<file path="config.mk">
export PLATFORM = asap7
export DESIGN_NAME = muldiv_sequencer
export DESIGN_NICKNAME = d
export VERILOG_FILES = /design/src/rtl/muldiv_pkg.sv /design/src/rtl/muldiv_step.sv /design/src/rtl/muldiv_sequencer.sv
export SDC_FILE = /design/constraint.sdc
export NUM_CORES = 1
export LEC_CHECK = 0
export BUFFER_PORTS_ARGS = -buffer_cell BUFx3_ASAP7_75t_R
export CAP_MARGIN = 20
export CORE_MARGIN = 3
export CORE_UTILIZATION = 55
export CORNER = BC
export CTS_CLUSTER_SIZE = 28
export DETAILED_ROUTE_END_ITERATION = 10
export MAX_ROUTING_LAYER = M5
export PLACE_DENSITY = 0.76
export SLEW_MARGIN = 25
export SYNTH_ARGS = -nofsm -noshare
export SYNTH_HDL_FRONTEND = slang
export SYNTH_SLANG_ARGS = --single-unit
</file>
<file path="constraint.sdc">
# times in ps, capacitances in fF
create_clock -name clk -period 390 [get_ports clk]
set_input_delay 19.5 -clock clk [delete_from_list [all_inputs] [get_ports clk]]
set_output_delay 19.5 -clock clk [all_outputs]
set_load 10 [all_outputs]
</file>
<file path="src/rtl/muldiv_pkg.sv">
// muldiv_pkg: shared op encodings, FSM states and counter sizing for muldiv_sequencer
package muldiv_pkg;
  localparam logic [1:0] OP_MULT  = 2'b00;
  localparam logic [1:0] OP_MULTU = 2'b01;
  localparam logic [1:0] OP_DIV   = 2'b10;
  localparam logic [1:0] OP_DIVU  = 2'b11;
  typedef enum logic [1:0] {S_IDLE, S_CALC, S_FIX} state_t;
  function automatic int cnt_width(input int w);
    return $clog2(w);
  endfunction
endpackage

</file>
<file path="src/rtl/muldiv_step.sv">
// muldiv_step: one combinational shift-add (multiply) or restoring shift-subtract (divide) iteration; acc/opnd/div in, acc_nxt out; divide path present only with MULDIV_DIV_EN
module muldiv_step #(
  parameter int WIDTH = 32
) (
  input  logic [2*WIDTH-1:0] acc,
  input  logic [WIDTH-1:0]   opnd,
  input  logic               div,
  output logic [2*WIDTH-1:0] acc_nxt
);
  logic [WIDTH:0] sum;
  assign sum = {1'b0, acc[2*WIDTH-1:WIDTH]} + (acc[0] ? {1'b0, opnd} : '0);
`ifdef MULDIV_DIV_EN
  logic [WIDTH:0] diff;
  assign diff = {acc[2*WIDTH-1:WIDTH], acc[WIDTH-1]} - {1'b0, opnd};
  always_comb begin
    acc_nxt = !div ? {sum, acc[WIDTH-1:1]} :
              diff[WIDTH] ? {acc[2*WIDTH-2:0], 1'b0} :
              {diff[WIDTH-1:0], acc[WIDTH-2:0], 1'b1};
  end
`else
  logic unused_div;
  assign unused_div = div;
  always_comb begin
    acc_nxt = {sum, acc[WIDTH-1:1]};
  end
`endif
endmodule

</file>
<file path="src/rtl/muldiv_sequencer.sv">
// muldiv_sequencer: iterative MULT/MULTU/DIV/DIVU unit owning HI/LO; ports clk, reset, start, op, a, b, rd_hilo -> busy, stall, done, div_zero, hi, lo; divide enabled by MULDIV_DIV_EN
module muldiv_sequencer
  import muldiv_pkg::*;
#(
  parameter int WIDTH = 32
) (
  input  logic             clk,
  input  logic             reset,
  input  logic             start,
  input  logic [1:0]       op,
  input  logic [WIDTH-1:0] a,
  input  logic [WIDTH-1:0] b,
  input  logic             rd_hilo,
  output logic             busy,
  output logic             stall,
  output logic             done,
  output logic             div_zero,
  output logic [WIDTH-1:0] hi,
  output logic [WIDTH-1:0] lo
);
  localparam int CW = cnt_width(WIDTH);
  state_t state, state_nxt, div_entry;
  logic [CW-1:0] cnt;
  logic [2*WIDTH-1:0] acc, acc_nxt, prod;
  logic [WIDTH-1:0] opnd, am, bm, fix_hi, fix_lo;
  logic sgn, is_div, div_r, neg_q, fix_dz, last;
  assign sgn    = op == OP_MULT || op == OP_DIV;
  assign is_div = op == OP_DIV || op == OP_DIVU;
  assign am     = (sgn && a[WIDTH-1]) ? -a : a;
  assign bm     = (sgn && b[WIDTH-1]) ? -b : b;
  assign last   = cnt == CW'(WIDTH - 1);
  assign busy   = state != S_IDLE;
  assign stall  = rd_hilo & busy;
  assign prod   = neg_q ? -acc : acc;
  muldiv_step #(.WIDTH(WIDTH)) u_step (
    .acc    (acc),
    .opnd   (opnd),
    .div    (div_r),
    .acc_nxt(acc_nxt)
  );
`ifdef MULDIV_DIV_EN
  logic neg_r, dz;
  always_ff @(posedge clk or posedge reset) begin
    if (reset) begin
      neg_r <= 1'b0;
      dz    <= 1'b0;
    end else if (state == S_IDLE && start) begin
      neg_r <= sgn & a[WIDTH-1];
      dz    <= is_div && b == '0;
    end
  end
  // A zero divisor leaves |a| in the remainder half, so the normal
  // dividend-sign correction already yields hi = a; only lo needs forcing.
  assign fix_hi    = div_r ? (neg_r ? -acc[2*WIDTH-1:WIDTH] : acc[2*WIDTH-1:WIDTH]) : prod[2*WIDTH-1:WIDTH];
  assign fix_lo    = div_r ? (dz ? '1 : neg_q ? -acc[WIDTH-1:0] : acc[WIDTH-1:0]) : prod[WIDTH-1:0];
  assign fix_dz    = dz;
  assign div_entry = S_CALC;
`else
  assign fix_hi    = div_r ? hi : prod[2*WIDTH-1:WIDTH];
  assign fix_lo    = div_r ? lo : prod[WIDTH-1:0];
  assign fix_dz    = 1'b0;
  assign div_entry = S_FIX;
`endif
  always_ff @(posedge clk or posedge reset) begin
    if (reset) state <= S_IDLE;
    else       state <= state_nxt;
  end
  always_comb begin
    state_nxt = state == S_IDLE ? (start ? (is_div ? div_entry : S_CALC) : S_IDLE) :
                state == S_CALC ? (last ? S_FIX : S_CALC) : S_IDLE;
  end
  always_ff @(posedge clk or posedge reset) begin
    if (reset) begin
      cnt      <= '0;
      acc      <= '0;
      opnd     <= '0;
      div_r    <= 1'b0;
      neg_q    <= 1'b0;
      hi       <= '0;
      lo       <= '0;
      done     <= 1'b0;
      div_zero <= 1'b0;
    end else begin
      done     <= state == S_FIX;
      div_zero <= state == S_FIX && fix_dz;
      if (state == S_IDLE && start) begin
        cnt   <= '0;
        div_r <= is_div;
        neg_q <= sgn & (a[WIDTH-1] ^ b[WIDTH-1]);
        acc   <= {{WIDTH{1'b0}}, is_div ? am : bm};
        opnd  <= is_div ? bm : am;
      end
      if (state == S_CALC) begin
        acc <= acc_nxt;
        cnt <= cnt + 1'b1;
      end
      if (state == S_FIX) begin
        hi <= fix_hi;
        lo <= fix_lo;
      end
    end
  end
endmodule
</file>
* Yosys cells after proc, flatten, opt, wreduce, memory -nomap -nowiden
Index checks and enable logic that the tools add are counted.
** Word-level totals
- Output and inout port bits :: 68
- Word-level logic and storage cells :: 48
- Bits in registers :: 170
** Operators by class
- Equal/unequal tests :: 5
- Multiplexer cells :: 15
- Bitwise gates (word level) :: 4
- Reductions and logical operators :: 10
- Add/subtract/negate cells :: 5
** Operator list (count)
- 64-bit 2-to-1 mux :: 3
- 32-bit 2-to-1 mux :: 5
- 32-bit negator :: 2
- 64-bit negator :: 1
- 32-bit by 33-bit adder with 33-bit output :: 1
- 2-bit 2-to-1 mux :: 5
- 5-bit 2-to-1 mux :: 2
- 2-bit == test (second input constant) :: 3
- 5-bit by 1-bit adder with 5-bit output (second input constant) :: 1
- 5-bit == test (second input constant) :: 1
- 2-bit logical NOT :: 2
- 2-bit nonzero test :: 2
- 1-bit logical AND :: 3
- 1-bit AND :: 2
- 2-bit by 1-bit == test with 1-bit output (second input constant) :: 1
- 1-bit logical OR :: 2
- 2-bit AND reduction :: 1
- 1-bit NOT :: 1
- 1-bit bitwise XOR :: 1

* Longest topological paths before layout
Gate-level depths: netlist of run 1.
- Word-level depth :: 7
- Gate-level depth with buffers :: 16

* Modules after synthesis
A second synthesis of run 1 with hierarchy kept.
** Unflattened totals
- Cells, all modules :: 1931
- Area total of the unflattened synthesis :: 237.712 um^2
** Modules (own cells, without submodules)
- muldiv_sequencer :: instances 1, sequential area each 64.444 um^2, area each 174.668 um^2, cells each 1322
- muldiv_step :: instances 1, sequential area each 0.000 um^2, area each 63.044 um^2, cells each 609

* Worst setup path after synthesis of run 1
No wires, ideal clock.
- Path type :: flip-flop to flip-flop
- Start point :: register acc[0]
- End point :: register acc[49]
- Library setup time :: 15.8 ps
- Setup slack :: -37.4 ps
- Period minus slack after synthesis :: 427.4 ps
- Arrival :: 411.7 ps
- Path buffers :: 5
- Data required time :: 374.2 ps
- Cell stages (with the launch flop) :: 17
- Cell sequence :: DFFASRHQNx1 BUFx2 BUFx3 BUFx2 BUFx2 BUFx2 NOR3x1 FAx1 OR2x2 MAJx2 OA21x2 OA21x2 OR4x1 NAND3x1 AO21x1 XNOR2x2 OAI22x1
** On the way
- Cells in the longest elaborated chain, start to end :: 3
** Ends and longest elaborated chain
- start: declaration :: line muldiv_sequencer.sv:24 : logic [2*WIDTH-1:0] acc, acc_nxt, prod;
- start signal: assignment :: line muldiv_sequencer.sv:90 : acc <= {{WIDTH{1'b0}}, is_div ? am : bm};
- start signal: assignment :: line muldiv_sequencer.sv:94 : acc <= acc_nxt;
- 32-bit 2-to-1 mux :: line muldiv_step.sv:11 : assign sum = {1'b0, acc[2*WIDTH-1:WIDTH]} + (acc[0] ? {1'b0, opnd} : '0);
- 32-bit by 33-bit adder with 33-bit output :: line muldiv_step.sv:11
- 64-bit 2-to-1 mux :: line muldiv_sequencer.sv:93 : if (state == S_CALC) begin
Every way passes these cells.
A chain may end at the register's enable or synchronous reset.

* Worst setup path in the final report of run 1
- Start point :: register acc[0]
- End point :: register acc[53]
The elaborated chain is that of the path after synthesis.

==> results of run 1 <==
## power breakdown
| group | internal (uW) | total [uW] | switching [uW] |
|---|---|---|---|
| registers | 1080 | 1600 | 523 |
| logic | 1850 | 3700 | 1850 |
| clock network | 277 | 578 | 300 |
| total | 3200 | 5870 | 2670 |
## per-stage QoR
step	cell area [um2]	setup slack (ps)
floorplan	210	1.08
global placement	219	56.7
detailed placement	219	61.4
CTS	234	57.8
global route	234	29.6
finish	234	20.5
## registers in the layout (all words and copies together), names as in the netlist
register / count
acc: 64
cnt: 5
div_r: 1
done: 1
hi: 32
lo: 32
neg_q: 1
opnd: 32
state: 2
## timing repair
item | in CTS | in global routing
hold buffers | 122 | 1
gates resized for setup | 0 | 0
hold endpoints to repair | 97 | 1
setup buffers | 0 | 0
## area by class of cell
class / count / area (um2) / area share (%)
Clock buffer: 18 / 3.44 / 1.47
Clock inverter: 14 / 2.80 / 1.20
Inverter: 129 / 5.67 / 2.42
Multi-Input combinational cell: 1110 / 123 / 52.6
Sequential cell: 170 / 64.4 / 27.5
Tap cell: 140 / 4.08 / 1.74
Tie cell: 171 / 7.48 / 3.20
Timing Repair Buffer: 279 / 23.0 / 9.84
## placed cells by master, fill, tap and decap left out, types with 82 or more instances in the layout
master and n:
BUFx3 149, OR3x1 82, XNOR2x2 84, AO21x1 154, TIEHIx1 170, INVx1 128
DFFASRHQNx1 170, NOR2x1 87, OA21x2 85, BUFx2 124
## how the worst max path moves through the flow
stage | startpoint | endpoint
floorplan | acc[0]$_DFFE_PP0P_ | acc[49]$_DFFE_PP0P_
global placement | acc[0]$_DFFE_PP0P_ | acc[62]$_DFFE_PP0P_
detailed placement | acc[0]$_DFFE_PP0P_ | acc[60]$_DFFE_PP0P_
CTS | acc[0]$_DFFE_PP0P_ | acc[60]$_DFFE_PP0P_
global route | acc[0]$_DFFE_PP0P_ | acc[53]$_DFFE_PP0P_
finish | acc[0]$_DFFE_PP0P_ | acc[53]$_DFFE_PP0P_
## critical path, cell delays in order, from the launching register on
cell,delay [ps]
DFFASRHQNx1,63
BUFx6f,29
BUFx3,47
OAI21x1,18
AND4x1,31
AND3x1,25
NAND2x1,13
AO21x1,19
AND2x2,16
OAI21x1,9
XOR2x2,29
AO32x1,17
## per-layer routing
metal / vias up / track usage [%]
M5: 0 / 2.62
M6: 0 / -
M3: 1122 / 18.3
M7: - / -
M1: 5829 / -
M4: 117 / 2.96
M2: 8703 / 22.2
## kinds of logic after synthesis
| kind of cell | Yosys count | synth area share [%] |
|---|---|---|
| buf+inv | 250 | 7.19 |
| simple gates | 484 | 22.0 |
| xor+xnor | 164 | 13.0 |
| compound gates | 443 | 24.6 |
| flops | 170 | 31.9 |
| fa+ha+maj | 19 | 1.27 |
| other cells | 2 | 0.0433 |
==> run summary, run 1 <==
status = finished, final reports clean
R2R cell count = 11
Hold Vio Cnt, Final = 0
root buffer cell = BUFx4
Die ar. = 633 um2
DPL Wire Length = 3970 um
M3 wire len = 2440 um
Cell Pwr Density = 25100 mW/mm2
Remaining DRCs = 0
Synth warnings = 1
top sig layer = M5
Critical Path Source Type = flop
TritonCTS clock tree = built
fin crit share = 94.7%
Final Util = 64.8%
Synth top area share = 31.9%
FF+latch count, synth = 170
M4 wire length = 645 um
Slew HR = 50.1%
top-count cell post-synth = DFFASRHQNx1
worst hold stages = 4
Critical Path Sink Type = flop
setup TNS = 0 ps
synth top area cells = DFFASRHQNx1 (32%), AO21x1 (6.7%), XNOR2x2 (6.7%), XOR2x2 (6.2%), OA21x2 (4.3%)
n_diodes = 0
Max IR drop VDD = 7.24 mV
Max Fclk = 2710 MHz
Post-DRT Antenna Nets = 0
Seq/Total Area, Yosys = 31.9%
Hold Path Class = primary input to flop
Final setup viols = 0
number of DRC markers in iteration 0 = 502
vias in the first global route = 13900
Layout fillers = 1893
Mapped Avg Cell Area = 0.132 um2
Post-Syn Instances = 1532
critical path peak fanout = 52
RR Startpoint = acc[0]$_DFFE_PP0P_
CTS Sinks = 170
dominant synthesized flop cell = DFFASRHQNx1
gr ovfl total = 0
Max Slew Vio Count = 0
Critical Path RT = 439 ps
Skew-Pair Late Insertion Delay = 67 ps
final std cells w/o fill = 2031
hold wc startpoint = a[17]
largest net degree at the start of global routing = 57
first-pass GRT wire length = 7790 um
Total Power = 5870 uW
top post-synthesis cells by count = DFFASRHQNx1 (170), AO21x1 (154), INVx1 (129)
Num CTS Buffers = 17
CTS clock-pin slew for the worst setup and hold paths = 15 ps
Worst EP arrival = 419 ps
wl on M2 = 1920 um
Fin Hold WS = 3.19 ps
aggregate global-route resource usage = 12.3%
mapped cell area = 202 um2
# rows = 70
WL/cell = 2.56 um
Leak = 0.132 uW
Tmin final = 369 ps
worst slew pin tran = 160 ps
die width = 25.2 um
# H-tree levels = 4
nets = 1949
largest area contributor in the netlist = DFFASRHQNx1
DP Cell Count = 1876
core area = 361 um2
ratio of cells with drive above 1 in the final layout = 40.3%
RR Endpoint = acc[53]$_DFFE_PP0P_
Worst Hold Path EP = opnd[17]$_DFFE_PP0P_
ys async rst share = 100%
Netlist cell types = 43
Die Height = 25.2 um
unrepaired setup endpoints after global routing = false
GPL Wtd Cong = 0.701
Area Growth Syn to Fin = 15.8%
critical path class = flop to flop
vias post-DR = 15771
Longest Clk Path Bufs = 2
Initial Util = 55.9%
number of max-cap violations = 0
# IOs = 138
total length of routed wires = 5190 um
vias per cell = 7.77
port bufs = 136
skew final = 5.70 ps
first-pass iteration count of the detailed router = 4
R2R setup slack = 21 ps
No activity file was read; power rests on OpenSTA's default activity.
==> run 2: changes to the inputs <==
--- a/config.mk
+++ b/config.mk
@@ -7,13 +7,16 @@
 export LEC_CHECK = 0
 export BUFFER_PORTS_ARGS = -buffer_cell BUFx3_ASAP7_75t_R
 export CAP_MARGIN = 20
+export CELL_PAD_IN_SITES_DETAIL_PLACEMENT = 2
+export CELL_PAD_IN_SITES_GLOBAL_PLACEMENT = 2
 export CORE_MARGIN = 3
-export CORE_UTILIZATION = 55
+export CORE_UTILIZATION = 37
 export CORNER = BC
-export CTS_CLUSTER_SIZE = 28
+export CTS_CLUSTER_SIZE = 8
 export DETAILED_ROUTE_END_ITERATION = 10
 export MAX_ROUTING_LAYER = M5
-export PLACE_DENSITY = 0.76
+export PLACE_DENSITY = 0.77
+export REMOVE_ABC_BUFFERS = 1
 export SLEW_MARGIN = 25
 export SYNTH_ARGS = -nofsm -noshare
 export SYNTH_HDL_FRONTEND = slang
==> run 2 against run 1 <==
The flow now finishes with violations (setup timing). Combinational power is essentially flat. Clock power is 38% higher. Sequential share of layout area shrank 0.13 points. Utilization fell by 21 points. Die area rose by 36%. Worst hold slack lost 0.77 ps. Sequential cell count unchanged. Cell area is 0.48% higher. Critical path type unchanged.
==> run summary, run 2 (synthesis results as in run 1) <==
Top reg by flops = acc
nets = 1931
Tmin final = 401 ps
Num CTS Buffers = 17
R2R setup slack = -11 ps
Critical Path RT = 435 ps
setup ws final = -11.2 ps
RR Startpoint = acc[0]$_DFFE_PP0P_
hold wc startpoint = op[1]
GRT M3 Usage = 18.2%
Critical Path Source Type = flop
worst slew pin tran = 165 ps
ratio of cells with drive above 1 in the final layout = 39.7%
number of DRC markers in iteration 0 = 399
Hold Path Class = primary input to flop
Skew-Pair Late Insertion Delay = 67 ps
failing checks = setup timing
first-pass GRT wire length = 9110 um
M4 Track Usage GR = 2.89%
# H-tree levels = 4
Initial Util = 37.7%
most frequent cells in the layout = DFFASRHQNx1 (170), TIEHIx1 (170), BUFx3 (156)
RR Endpoint = acc[53]$_DFFE_PP0P_
status = complete, but fails checks
R2R cell count = 11
Die ar. = 863 um2
skew final = 9.90 ps
aggregate global-route resource usage = 11.1%
Top delay family on crit path = buffers and inverters
Area Growth Syn to Fin = 16.4%
TritonCTS clock tree = built
Max Fclk = 2490 MHz
Setup Fix Bufs, Post-CTS = 0
Remaining DRCs = 0
critical path class = flop to flop
worst slack, placed = 36.4 ps
n_diodes = 0
first-pass iteration count of the detailed router = 6
critical path's slowest cell = DFFASRHQNx1
port bufs = 136
Critical Path Sink Type = flop
unrepaired setup endpoints after global routing = false
Die Height = 29.4 um
Leak = 0.135 uW
Worst Hold Path EP = opnd[0]$_DFFE_PP0P_
Final Util = 43.9%
final instance area = 235 um2
critical path peak fanout = 63
Max Slew Vio Count = 0
die width = 29.4 um
largest net degree at the start of global routing = 64
root buffer cell = BUFx8
WL/cell = 3.05 um
GPL Wtd Cong = 0.641
Post-DRT Antenna Nets = 0
gr ovfl total = 0
vias in the first global route = 14931
fin crit share = 103%
placed cell areas = 221 um2
Longest Clk Path Bufs = 2
CTS clock-pin slew for the worst setup and hold paths = 12 ps
Slew HR = 48.3%
core area = 535 um2
Layout fillers = 3407
number of max-cap violations = 0
Fin Hold WS = 2.42 ps
DPL Wire Length = 4650 um
vias per cell = 7.79
worst hold stages = 3
Critical Path Max Stage Delay = 61 ps
total length of routed wires = 6220 um
max reg flops = 64
CTS Sinks = 170
Max IR drop VDD = 5.16 mV
vias post-DR = 15910
Cell Pwr Density = 26000 mW/mm2
grt M2 use = 18.2%
Seq. cell area = 64.4 um2
Critical Path Most Common Cell = OAI21x1
Worst EP arrival = 446 ps
Final setup viols = 2
# rows = 85
post-CTS sizing = 0
Most Used Layer, Global Route = M3
CP Cell Sequence = BUFx6f > BUFx3 > OAI21x1 > AND4x1 > AND3x1 > NAND2x1 > AO21x1 > AND2x2 > OAI21x1 > XOR2x2 > AO32x1
worst path bufs/invs = 2
# IOs = 138
footprint of the multi-input gates = 123 um2
Hold Vio Cnt, Final = 0
==> run 2: what timing repair did <==
| action | in CTS | in global routing |
|---|---|---|
| setup endpoints to repair | 0 | 0 |
| endpoints found under the hold margin | 67 | 1 |
| hold buffers | 96 | 1 |
==> run 2: power by group <==
part           switching (uW)  internal (uW)  leakage, uW
registers                 506           1080       0.0192
logic                    1870           1850        0.108
clock network             302            496      0.00704
total                    2680           3420        0.135
==> run 2: worst max path at each step <==
stage	start	to	slack, ps	cells past startpoint
2_1_floorplan	acc[0]$_DFFE_PP0P_	acc[49]$_DFFE_PP0P_	-160	9
3_3_place_gp	acc[0]$_DFFE_PP0P_	acc[53]$_DFFE_PP0P_	46	11
3_5_place_dp	acc[0]$_DFFE_PP0P_	acc[53]$_DFFE_PP0P_	36	11
4_1_cts	acc[0]$_DFFE_PP0P_	acc[53]$_DFFE_PP0P_	16	11
5_1_grt	acc[0]$_DFFE_PP0P_	acc[53]$_DFFE_PP0P_	5	11
6_report	acc[0]$_DFFE_PP0P_	acc[53]$_DFFE_PP0P_	-11	11
==> run 2: metal layers <==
| metal | vias up | share of wire [%] | wire, um |
|---|---|---|---|
| M3 | 756 | 51 | 3200 |
| M6 | 0 | 0 | 0 |
| M2 | 9233 | 37 | 2330 |
| M5 | 0 | 2.6 | 163 |
| M7 | - | 0 | 0 |
| M1 | 5791 | - | - |
| M4 | 130 | 8.5 | 531 |
==> run 2: worst min-delay path, delay by kind of cell <==
kind / cells / cell delay (ps)
AOI/OAI and AO/OA: 2 / 34
buffers and inverters: 1 / 24
==> run 2: cell type report <==
class	count	area share, %
timing repair buffer	261	9.38
inverter	129	2.41
sequential	170	27.4
tie	171	3.18
clock buffer	24	2.81
multi-input combinational	1110	52.3
clock inverter	7	0.360
tap	170	2.11
==> run 2: per-stage QoR <==
| step | std cells | total power, uW | setup TNS (ps) |
|---|---|---|---|
| floorplan | 1580 | 4670 | -9508 |
| global placement | 1913 | 5180 | 0 |
| detailed placement | 1914 | 5220 | 0 |
| CTS | 2041 | 6120 | 0 |
| global route | 2042 | 6310 | 0 |
| finish | 2042 | 6110 | -11.8 |
==> run 3: changes to the inputs <==
==> constraint.sdc (replaced) <==
# times in ps, capacitances in fF
create_clock -name clk -period 360 [get_ports clk]
set_input_delay 18 -clock clk [delete_from_list [all_inputs] [get_ports clk]]
set_output_delay 18 -clock clk [all_outputs]
set_load 10 [all_outputs]
==> run 3 against run 2 <==
The run now ends clean. Sequential share of layout area decreased by 0.19 points. Die area unchanged. Highest routed layer unchanged. Setup slack improved by 25 ps. Via count increased by 0.19%. Combinational power increased by 11%. Critical path type unchanged.
==> run summary, run 3 (synthesis results as in run 1) <==
Die Height = 29.4 um
critical path peak fanout = 23
Worst EP arrival = 392 ps
Hold Path Class = primary input to flop
CTS Sinks = 170
Critical Path RT = 406 ps
root buffer cell = BUFx8
TritonCTS clock tree = built
ratio of cells with drive above 1 in the final layout = 40.4%
Critical Path Source Type = flop
Max Fclk = 2890 MHz
vias post-DR = 15941
nets = 1952
Layout fillers = 3416
worst hold stages = 4
# rows = 85
max reg flops = 64
Critical Path Sink Type = flop
CTS clock-pin slew for the worst setup and hold paths = 12 ps
Post-DRT Antenna Nets = 0
first-pass GRT wire length = 9230 um
commonest non-fill, non-tap cell in the layout = BUFx3
Final setup viols = 0
footprint of the multi-input gates = 123 um2
DPL Wire Length = 4710 um
critical path's slowest cell = DFFASRHQNx1
Top reg by flops = acc
Slew HR = 47.0%
placed cell areas = 222 um2
R2R cell count = 11
skew final = 5.87 ps
Final Util = 44.2%
worst slew pin tran = 170 ps
Initial Util = 37.7%
Die ar. = 863 um2
final instance area = 237 um2
n_diodes = 0
first-pass iteration count of the detailed router = 4
Setup Fix Bufs, Post-CTS = 0
most frequent cells in the layout = BUFx3 (172), DFFASRHQNx1 (170), TIEHIx1 (170)
Total Power = 6670 uW
Skew-Pair Late Insertion Delay = 63 ps
fin crit share = 96.1%
critical path class = flop to flop
vias in the first global route = 15220
port bufs = 136
Critical Path Most Common Cell = BUFx6f
die width = 29.4 um
status = finished, final reports clean
Critical Path Max Stage Delay = 68 ps
post-CTS sizing = 0
Cell Pwr Density = 28200 mW/mm2
Tmin final = 346 ps
Longest Clk Path Bufs = 2
Max IR drop VDD = 6.20 mV
CP Cell Sequence = BUFx6f > BUFx6f > OR2x2 > OA33x2 > AND2x2 > AO22x1 > OR4x1 > NAND3x1 > AO21x1 > XNOR2x2 > OAI22x1
Max Slew Vio Count = 0
Area Growth Syn to Fin = 17.2%
# IOs = 138
Hold Vio Cnt, Final = 0
Leak = 0.136 uW
# H-tree levels = 4
worst slack, placed = 21.7 ps
Num CTS Buffers = 17
WL/cell = 3.02 um
core area = 535 um2
vias per cell = 7.72
gr ovfl total = 0
aggregate global-route resource usage = 11.1%
largest net degree at the start of global routing = 60
total length of routed wires = 6240 um
unrepaired setup endpoints after global routing = false
Remaining DRCs = 0
setup TNS = 0 ps
setup ws final = 13.9 ps
GPL Wtd Cong = 0.638
number of DRC markers in iteration 0 = 369
Seq. cell area = 64.4 um2
number of max-cap violations = 0
## run 3: layer usage
layer	wire length, um	vias to the layer above	GRT usage (%)
M7	0	-	-
M6	0	0	-
M5	164	0	1.76
M4	463	129	2.61
M3	3220	686	18.5
M2	2390	9293	18.5
M1	-	5833	-
## run 3: final timing paths
check	startpoint	endpoint	slack (ps)
max	acc[0]$_DFFE_PP0P_	acc[49]$_DFFE_PP0P_	14
min	a[23]	opnd[23]$_DFFE_PP0P_	4
max reg2reg	acc[0]$_DFFE_PP0P_	acc[49]$_DFFE_PP0P_	14
min reg2reg	hi[23]$_DFFE_PP0P_	hi[23]$_DFFE_PP0P_	45
max in group asynchronous	reset	opnd[8]$_DFFE_PP0P_	238
min in group asynchronous	reset	lo[22]$_DFFE_PP0P_	4
## run 3: per-stage QoR
stage | cells | hold slack [ps]
after global placement | 1931 | 37.4
after floorplan | 1580 | 22.5
after CTS | 2063 | 0.0367
after detailed placement | 1931 | 37.3
after global routing | 2064 | 0.706
final | 2064 | 4.37
## run 3: cell type report
| type | instances | area share [%] |
|---|---|---|
| clock buffers | 22 | 2.64 |
| clock inverters | 10 | 0.480 |
| inverters | 129 | 2.40 |
| multi-input cells | 1110 | 52.0 |
| flip-flops and latches | 170 | 27.2 |
| well taps | 170 | 2.09 |
| tie cells | 171 | 3.16 |
| repair buffers | 282 | 10.0 |
## run 3: what timing repair did
action                     4_1_cts  5_1_grt
hold endpoints to repair        90        6
hold buffers                   100        1
setup endpoints to repair        0        0
## run 3: where the power goes
| part | internal [uW] | switching, uW | total, uW |
|---|---|---|---|
| sequential | 1170 | 508 | 1680 |
| combinational | 2040 | 2090 | 4140 |
| clock | 515 | 340 | 855 |
| total | 3730 | 2940 | 6670 |
## run 3: worst max-delay path: cells and delay by family (launching register included)
| family | cells | cell delay [ps] |
|---|---|---|
| AND/OR/NAND/NOR | 4 | 96 |
| AO/OA/AOI/OAI | 4 | 74 |
| flip-flops | 1 | 68 |
| buffers and inverters | 2 | 57 |
| XOR/XNOR | 1 | 25 |
